**src/rtl/int_sequencer.sv**
```systemverilog
// Interrupt/reset sequencer: NMI edge capture, IRQ merge, power-on delay and
// RESET > NMI > IRQ > BRK arbitration with a hold-until-ack request handshake.
module int_sequencer #(
  parameter int          N_IRQ      = 4,
  parameter int          RST_CYCLES = 6,
  parameter logic [15:0] NMI_VEC    = 16'hFFFA,
  parameter logic [15:0] RST_VEC    = 16'hFFFC,
  parameter logic [15:0] IRQ_VEC    = 16'hFFFE,
  localparam int         SRC_W      = (N_IRQ > 1) ? $clog2(N_IRQ) : 1
) (
  input  logic             phi1,
  input  logic             rst,
  input  logic             nmi_n,
  input  logic [N_IRQ-1:0] irq_n,
  input  logic [N_IRQ-1:0] irq_mask,
  input  logic             i_flag,
  input  logic             sync,
  input  logic             rdy,
  input  logic             brk_op,
  input  logic             int_ack,
  output logic             int_req,
  output logic [1:0]       int_type,
  output logic [15:0]      vec_addr,
  output logic [SRC_W-1:0] irq_src,
  output logic             rst_busy
);

  // state      | meaning
  // ST_RST_DLY | power-on/reset delay running, no arbitration
  // ST_IDLE    | waiting for a qualifying sync & rdy boundary
  // ST_REQ     | request presented to the CPU FSM, held until int_ack

  localparam int CNT_W = (RST_CYCLES > 1) ? $clog2(RST_CYCLES) : 1;
  localparam logic [CNT_W-1:0] CNT_LAST = CNT_W'(RST_CYCLES - 1);

  localparam logic [1:0] T_RESET = 2'd0;
  localparam logic [1:0] T_NMI   = 2'd1;
  localparam logic [1:0] T_IRQ   = 2'd2;
  localparam logic [1:0] T_BRK   = 2'd3;

  typedef enum logic [1:0] {ST_RST_DLY, ST_IDLE, ST_REQ} state_t;

  state_t            state_q, state_d;
  logic [CNT_W-1:0]  rst_cnt_q, rst_cnt_d;
  logic              nmi_prev_q, nmi_prev_d;
  logic              nmi_pend_q, nmi_pend_d;
  logic [1:0]        int_type_q, int_type_d;
  logic [SRC_W-1:0]  irq_src_q, irq_src_d;

  logic              nmi_edge;
  logic              req_ack;
  logic              arb_en;
  logic              hijack;
  logic [N_IRQ-1:0]  irq_act;
  logic              irq_any;
  logic [SRC_W-1:0]  src_win;

  always_ff @(posedge phi1 or negedge rst) begin
    if (!rst) begin
      state_q <= ST_RST_DLY;
    end else begin
      state_q <= state_d;
    end
  end

  always_comb begin
    state_d = state_q;
    case (state_q)
      ST_RST_DLY: if (rst_cnt_q == CNT_LAST) state_d = ST_REQ;
      ST_IDLE:    if (arb_en && (nmi_pend_q || irq_any || brk_op)) state_d = ST_REQ;
      ST_REQ:     if (int_ack) state_d = ST_IDLE;
      default:    state_d = ST_RST_DLY;
    endcase
  end

  always_comb begin
    int_req  = (state_q == ST_REQ);
    rst_busy = (state_q == ST_RST_DLY);
    int_type = int_type_q;
    irq_src  = irq_src_q;
    case (int_type_q)
      T_RESET: vec_addr = RST_VEC;
      T_NMI:   vec_addr = NMI_VEC;
      default: vec_addr = IRQ_VEC;
    endcase
  end

  always_comb begin
    irq_act = ~irq_n & ~irq_mask;
    irq_any = (|irq_act) & ~i_flag;
    src_win = '0;
    // Descending scan so the lowest active index is the final assignment.
    for (int i = N_IRQ - 1; i >= 0; i--) begin
      if (irq_act[i]) src_win = SRC_W'(i);
    end
  end

  always_comb begin
    nmi_edge = nmi_prev_q & ~nmi_n;
    req_ack  = (state_q == ST_REQ) && int_ack;
    arb_en   = (state_q == ST_IDLE) && sync && rdy;
    hijack   = (state_q == ST_REQ) && !int_ack && rdy && nmi_pend_q && int_type_q[1];

    nmi_prev_d = nmi_n;
    nmi_pend_d = nmi_pend_q;
    if (nmi_edge) begin
      nmi_pend_d = 1'b1;
    end else if (req_ack && int_type_q == T_NMI) begin
      nmi_pend_d = 1'b0;
    end

    rst_cnt_d = rst_cnt_q;
    if (state_q == ST_RST_DLY && rst_cnt_q != CNT_LAST) rst_cnt_d = rst_cnt_q + 1'b1;

    int_type_d = int_type_q;
    irq_src_d  = irq_src_q;
    if (state_q == ST_RST_DLY) begin
      int_type_d = T_RESET;
    end else if (arb_en) begin
      if (nmi_pend_q) begin
        int_type_d = T_NMI;
      end else if (irq_any) begin
        int_type_d = T_IRQ;
        irq_src_d  = src_win;
      end else if (brk_op) begin
        int_type_d = T_BRK;
      end
    end else if (hijack) begin
      int_type_d = T_NMI;
    end
  end

  always_ff @(posedge phi1 or negedge rst) begin
    if (!rst) begin
      rst_cnt_q  <= '0;
      nmi_prev_q <= 1'b1;
      nmi_pend_q <= 1'b0;
      int_type_q <= T_RESET;
      irq_src_q  <= '0;
    end else begin
      rst_cnt_q  <= rst_cnt_d;
      nmi_prev_q <= nmi_prev_d;
      nmi_pend_q <= nmi_pend_d;
      int_type_q <= int_type_d;
      irq_src_q  <= irq_src_d;
    end
  end

endmodule

```
**config.mk**
```make
export PLATFORM = asap7
export DESIGN_NAME = int_sequencer
export DESIGN_NICKNAME = d
export VERILOG_FILES = /design/src/rtl/int_sequencer.sv
export SDC_FILE = /design/constraint.sdc
export NUM_CORES = 1
export LEC_CHECK = 0
export BUFFER_PORTS_ARGS = -buffer_cell BUFx4_ASAP7_75t_R
export CAP_MARGIN = 25
export CORE_AREA = 0.8 0.8 6 6.2
export CORNER = WC
export DETAILED_ROUTE_END_ITERATION = 6
export DIE_AREA = 0 0 6.8 7
export GPL_TIMING_DRIVEN = 0
export PLACE_DENSITY = 0.81
export SYNTH_ARGS = -nofsm -noshare
export SYNTH_HDL_FRONTEND = slang
export SYNTH_SLANG_ARGS = --single-unit
```
**constraint.sdc**
```tcl
# times in ps, capacitances in fF
create_clock -name phi1 -period 320 [get_ports phi1]
set_clock_uncertainty 10 [all_clocks]
set_input_delay 32 -clock phi1 [delete_from_list [all_inputs] [get_ports phi1]]
set_output_delay 32 -clock phi1 [all_outputs]
set_load 1 [all_outputs]
```
==> results of run 1 <==
==> synthesized netlist by cell type <==
cell type,instances
BUFx2,15
INVx1,13
DFFASRHQNx1,11
AO21x1,5
NOR2x1,5
NAND2x1,4
AND2x2,3
AND3x1,3
AOI21x1,3
OA22x2,3
AND5x1,2
AO31x2,2
OR2x2,2
AND2x4,1
AND4x1,1
AO221x1,1
AOI22x1,1
NAND2x2,1
NAND3x1,1
OA21x2,1
OA31x2,1
OAI22x1,1
OR4x1,1
OR5x1,1
TIEHIx1,1
TIELOx1,1
XNOR2x2,1
==> per-stage QoR <==
stage | setup TNS (ps) | util (%)
after floorplan | 0 | -
after global placement | -19.2 | 58.8
after detailed placement | -23.3 | 58.8
after CTS | -6.76 | 62.5
after global routing | -40.4 | 63.5
final | -9.08 | 63.5
==> logic make-up (layout without fill, tap and decap cells) <==
group / after synthesis / count (layout)
AOI/OAI and AO/OA: 18 / 18
other: 2 / 25
DFF: 11 / 11
buffers and inverters: 28 / 65
and+or+nand+nor: 25 / 25
xor gates and xnor gates: 1 / 1
==> routing by layer <==
metal  vias to the layer above  part of all wire [%]  track usage [%]
M7                           -                     0                0
M6                           0                     0                0
M5                           0                   4.8             3.40
M4                          16                    13             3.08
M3                          65                    47             12.2
M2                         457                    34             12.3
M1                         363                     -                -
==> flip-flops by register name, summed over array words and instances, names as in the netlist <==
name        flops
irq_src         2
nmi_prev_q      1
rst_cnt_q       3
nmi_pend_q      1
int_type        2
state_q         2
==> worst min path at each step <==
stage,from,end,cells past startpoint
detailed placement,rst,rst_cnt_q[1],1
finish,i_flag,irq_src[1],3
CTS,i_flag,irq_src[1],3
global route,i_flag,irq_src[1],3
global placement,rst,rst_cnt_q[1],1
floorplan,rst,nmi_prev_q,0
==> timing repair <==
action / 4_1_cts / 5_1_grt
endpoints found under the hold margin: 13 / 0
resized for setup: 4 / 5
pin swaps: 0 / 1
hold buffers: 4 / 0
setup endpoints to repair: 5 / 9
setup buffers: 4 / 2
==> worst min-delay path: cells and delay by family <==
family,cells,cell delay [ps]
buffers and inverters,1,29
AND/OR/NAND/NOR,1,25
AO/OA/AOI/OAI,1,15
==> power breakdown <==
part	internal (mW)	leakage (nW)	switching [mW]
registers	0.0421	28.5	0.00843
clock network	0.00984	3.77	0.0109
logic	0.0594	150	0.0433
total	0.111	182	0.0627
==> cell type report <==
cell class / count / area, sq um / share of cell area [%]
multi-input cells: 44 / 5.23 / 31.0
flip-flops and latches: 11 / 4.17 / 24.7
repair buffers: 33 / 3.24 / 19.2
plain buffers: 15 / 1.17 / 6.90
well taps: 38 / 1.11 / 6.56
tie cells: 25 / 1.09 / 6.47
inverters: 13 / 0.598 / 3.54
clock buffers: 4 / 0.292 / 1.73
==> results.ini, run 1 <==
[yosys]
netlist_top_cells_area = DFFASRHQNx1, BUFx2, INVx1
synth_xor_area_share_pct = 1.46
synth_compound_area_share_pct = 22.2
synth_comb_area_leader = simple AND/OR/NAND/NOR gates
yosysWarnings = 1
syn_area_sq_um = 11.0
synth_cell_type_count = 27
synthAdderAreaFrac_pct = 0
synth_top_area_cell = DFFASRHQNx1
synth_top_cell_area_share_pct = 37.8
netlist_instances = 85
ys_seq_elements = 11
yosysSeqAreaShare_pct = 37.8
synth-simple-area-share_pct = 22.6
syn_avg_cell_area_sq_um = 0.130

[critical_path]
worstPathRequired_ps = 343
rr_worst_depth = 4
cp_top_family = flip-flops
cp.depth = 4
r2r-end = irq_src[0]
r2r_slack_ps = -9
startpoint = state_q[0]
path_max_fanout = 6
r2r-start = state_q[0]
end_kind = flop
cp-endpoint = irq_src[0]
critPathKind = reg2reg
cp.buffers_inverters = 1
worstSetupStartpointType = flop
worstPathCellList = INVx2, NAND3x2, OR5x1, NAND2x2
crit_arrival_ps = 352
slowest_delay_ps = 127
cp_slowest_cell = DFFASRHQNx1

[timing]
finalCritPeriodShare_pct = 103
hold_viol_final = 0
fmax_mhz = 3040
final-setup-viol-count = 1
maxSlewHeadroom_pct = 71.1
maxSlewViolCount = 0
rsz0062_at_grt = true
tightest_slew_ps = 92.4
period_needed_ps = 329
hold_ws_ps = 6.57
worst_slack_ps = -9.08

[detailed_routing]
ant_nets = 0
drc = 0
routed-wl-m3_microns = 109
drt_iter0_markers = 19
routed_wirelength_microns = 231
wl_m4_microns = 31
wl_m2_microns = 79
drtPass1Iterations = 3
vias = 901
wire_per_inst_microns = 1.26
viasPerCell = 4.92

[pwr]
power.leakage_nw = 182
ir_worst_vdd_uv = 5900
p_per_area_nw_per_um2 = 10300
total_power_mw = 0.174

[layout]
syn_to_final_growth_pct = 53.3
stdcell_count = 183
drive_gt1_share_pct = 48.3
fillCellCount = 153
layout_common_cells = BUFx2, TIEHIx1, BUFx4
finalInstanceArea_sq_um = 16.9
fin_nets = 162
final_common_cell = BUFx2
insertedDiodeCount = 0

[cts]
clkLatencyLatePin_ps = 60
cts_tree = built
htreeDepth = 1
cts.clk_slew.worst_paths_ps = 33
clock-sinks = 11
cts-buffers-inserted = 3
root_buffer = BUFx2
cts_buffer_depth = 2

[grt]
grt_max_degree = 12
grtUsageTotal_pct = 6.28
overflow = 0
grt_pass1_wl_microns = 368
grt_pass1_vias = 871

[floorplanning]
dieArea_sq_um = 47.6
die_w_microns = 6.80
pin_count = 38
die_h_microns = 7
start_util_pct = 41.4
num_rows = 19
coreArea_sq_um = 26.6

[placement]
portBuffers = 23
place_ws_ps = -15.4
hpwl_microns = 181
placed_area_sq_um = 15.6
gp_congestion = 0.462
dp_cells = 169

[hold_path]
worstHoldPathType = in2reg

[outcome]
status = finished with violations
violations = negative setup slack

[flow_run]
max_cap_violations = 0

Note: power is estimated with default switching activity, not from simulation.
==> run 2, diff against run 1 <==
--- a/config.mk
+++ b/config.mk
@@ -7,12 +7,12 @@
 export LEC_CHECK = 0
 export BUFFER_PORTS_ARGS = -buffer_cell BUFx4_ASAP7_75t_R
 export CAP_MARGIN = 25
-export CORE_AREA = 0.8 0.8 6 6.2
+export CORE_AREA = 0.8 0.8 5.7 5.9
 export CORNER = WC
 export DETAILED_ROUTE_END_ITERATION = 6
-export DIE_AREA = 0 0 6.8 7
+export DIE_AREA = 0 0 6.5 6.7
 export GPL_TIMING_DRIVEN = 0
-export PLACE_DENSITY = 0.81
+export PLACE_DENSITY = 0.86
 export SYNTH_ARGS = -nofsm -noshare
 export SYNTH_HDL_FRONTEND = slang
 export SYNTH_SLANG_ARGS = --single-unit
==> constraint.sdc (replaced) <==
# times in ps, capacitances in fF
create_clock -name phi1 -period 374 [get_ports phi1]
set_clock_uncertainty 10 [all_clocks]
set_input_delay 37.4 -clock phi1 [delete_from_list [all_inputs] [get_ports phi1]]
set_output_delay 37.4 -clock phi1 [all_outputs]
set_load 1 [all_outputs]
==> run 2 against run 1 <==
  * Clock-buffer cell count stayed put
  * Clock power shrank 16%
  * Final cell count decreased by 4.9%
  * Highest routed layer unchanged
  * Critical path depth is the same
  * Critical path type unchanged
  * Combinational power down 30%
  * Hold slack improved by 0.30 ps
  * Register-to-register slack gained 23 ps
  * The flow now finishes without violations
  * Power is 23% lower
  * Routed wire length is 9.5% lower
==> results.ini, run 2 (synthesis results as in run 1) <==
[outcome]
status = finished clean

[detailed_routing]
drt_iter0_markers = 12  ; -7
wl_m2_microns = 78  ; -1.3%
wl_m4_microns = 26  ; -16%
routed-wl-m3_microns = 94  ; -14%
viasPerCell = 4.86  ; -1.4%
vias = 845  ; -6.2%
drtPass1Iterations = 3  ; unchanged
wire_per_inst_microns = 1.20  ; -4.8%
ant_nets = 0  ; unchanged
routed_wirelength_microns = 209  ; -9.5%
drc = 0  ; unchanged

[cts]
clkLatencyLatePin_ps = 59  ; about the same
cts_tree = built
cts_setup_buffers = 0  ; -4
cts.clk_slew.worst_paths_ps = 31  ; -2 ps
cts-buffers-inserted = 3  ; unchanged
htreeDepth = 1  ; unchanged
cts_buffer_depth = 2  ; unchanged
root_buffer = BUFx2
clock-sinks = 11  ; unchanged

[pwr]
power.leakage_nw = 166  ; -9.0%
ir_worst_vdd_uv = 4890  ; -17%
p_per_area_nw_per_um2 = 8380  ; -19%

[timing]
fmax_mhz = 2770  ; -8.7%
tns_ps = 0  ; +9.08 ps
hold_viol_final = 0  ; unchanged
hold_ws_ps = 6.87  ; +0.302 ps
maxSlewHeadroom_pct = 70.3  ; -0.83 points
worst_slack_ps = 13.5  ; +22.6 ps
maxSlewViolCount = 0  ; unchanged
tightest_slew_ps = 95.1  ; +2.65 ps
final-setup-viol-count = 0  ; -1
finalCritPeriodShare_pct = 96.4  ; -6.4 points
period_needed_ps = 361  ; +31.4 ps
rsz0062_at_grt = false

[critical_path]
worstPathRequired_ps = 396  ; +53 ps
critPathKind = reg2reg
end_kind = flop
crit_arrival_ps = 383  ; +31 ps
path_max_fanout = 7  ; +1
worstSetupStartpointType = flop

[placement]
gp_congestion = 0.469  ; +1.6%
portBuffers = 23  ; unchanged
place_ws_ps = 12.9  ; +28.2 ps
hpwl_microns = 178  ; -1.5%
placed_area_sq_um = 15.4  ; -1.3%

[layout]
finalInstanceArea_sq_um = 15.9  ; -5.7%
largest_register_ffs = 3  ; unchanged
top_register = rst_cnt_q
drive_gt1_share_pct = 43.5  ; -4.8 points
insertedDiodeCount = 0  ; unchanged
final_common_cell = TIEHIx1
layout_common_cells = TIEHIx1, BUFx4, BUFx2
syn_to_final_growth_pct = 44.6
fin_nets = 155  ; -4.3%

[floorplanning]
die_h_microns = 6.70  ; -4.3%
coreArea_sq_um = 23.6  ; -11%
pin_count = 38  ; unchanged
dieArea_sq_um = 43.6  ; -8.5%
num_rows = 18  ; -1
start_util_pct = 46.7  ; +5.2 points
die_w_microns = 6.50  ; -4.4%

[grt]
grt_pass1_vias = 880  ; +1.0%
grt_pass1_wl_microns = 359  ; -2.4%
overflow = 0  ; unchanged
grtUsageTotal_pct = 6.54  ; +0.26 points
grt_max_degree = 12  ; unchanged

[hold_path]
worstHoldPathType = in2reg

[flow_run]
max_cap_violations = 0  ; unchanged

==> run 2: cell count changes in the layout (fill, tap and decap cells not counted), sizes merged <==
cell and delta:
BUF -7
==> run 2: layout make-up <==
| class | instances | area [sq um] |
|---|---|---|
| fill | 139 | 7.68 |
| clock buffer | 4 | 0.292 |
| timing repair buffer | 26 | 2.57 |
| tie | 25 | 1.09 |
| tap | 36 | 1.05 |
| sequential | 11 | 4.17 |
| inverter | 13 | 0.569 |
| multi-input combinational | 44 | 5.10 |
| buffer | 15 | 1.09 |
==> run 2: per-layer routing <==
metal / part of all wire (%) / up-vias / GRT usage, %
M6: 0 / 0 / 0
M7: 0 / - / 0
M3: 45 / 52 / 12.6
M2: 37 / 427 / 13.5
M5: 4.8 / 0 / 3.21
M1: - / 350 / -
M4: 12 / 16 / 3.03
==> run 2: worst max-delay path, stage by stage (launching register included) <==
cell	delay (ps)
DFFASRHQNx1	127
INVx1	50
NAND3x1	40
OR5x1	86
NAND2x2	20
==> run 2: worst paths after layout <==
| path | start | end | slack (ps) | cells past startpoint |
|---|---|---|---|---|
| max in group asynchronous | rst | nmi_prev_q | 281 | 3 |
| max reg2reg | state_q[0] | irq_src[0] | 13 | 4 |
| min | nmi_n | nmi_prev_q | 7 | 2 |
| max | state_q[0] | irq_src[0] | 13 | 4 |
| min reg2reg | nmi_prev_q | nmi_pend_q | 64 | 1 |
| min in group asynchronous | rst | rst_cnt_q[1] | 21 | 3 |
==> run 2: per-stage QoR <==
step / utilization (%) / instances / power (mW)
finish: 67.5 / 174 / 0.134
global route: 67.5 / 174 / 0.140
CTS: 67.5 / 174 / 0.135
detailed placement: 65.3 / 167 / 0.117
global placement: 65.3 / 167 / 0.116
floorplan: - / 108 / 0.0908
==> run 2: repair_timing <==
action | 4_1_cts | 5_1_grt
hold buffers | 3 | 0
hold endpoints to repair | 13 | 0
resized for setup | 0 | 0
==> run 2: power breakdown <==
| group | internal [mW] | total (mW) | switching (mW) |
|---|---|---|---|
| clock | 0.00842 | 0.0174 | 0.00895 |
| sequential | 0.0360 | 0.0446 | 0.00856 |
| combinational | 0.0408 | 0.0716 | 0.0307 |
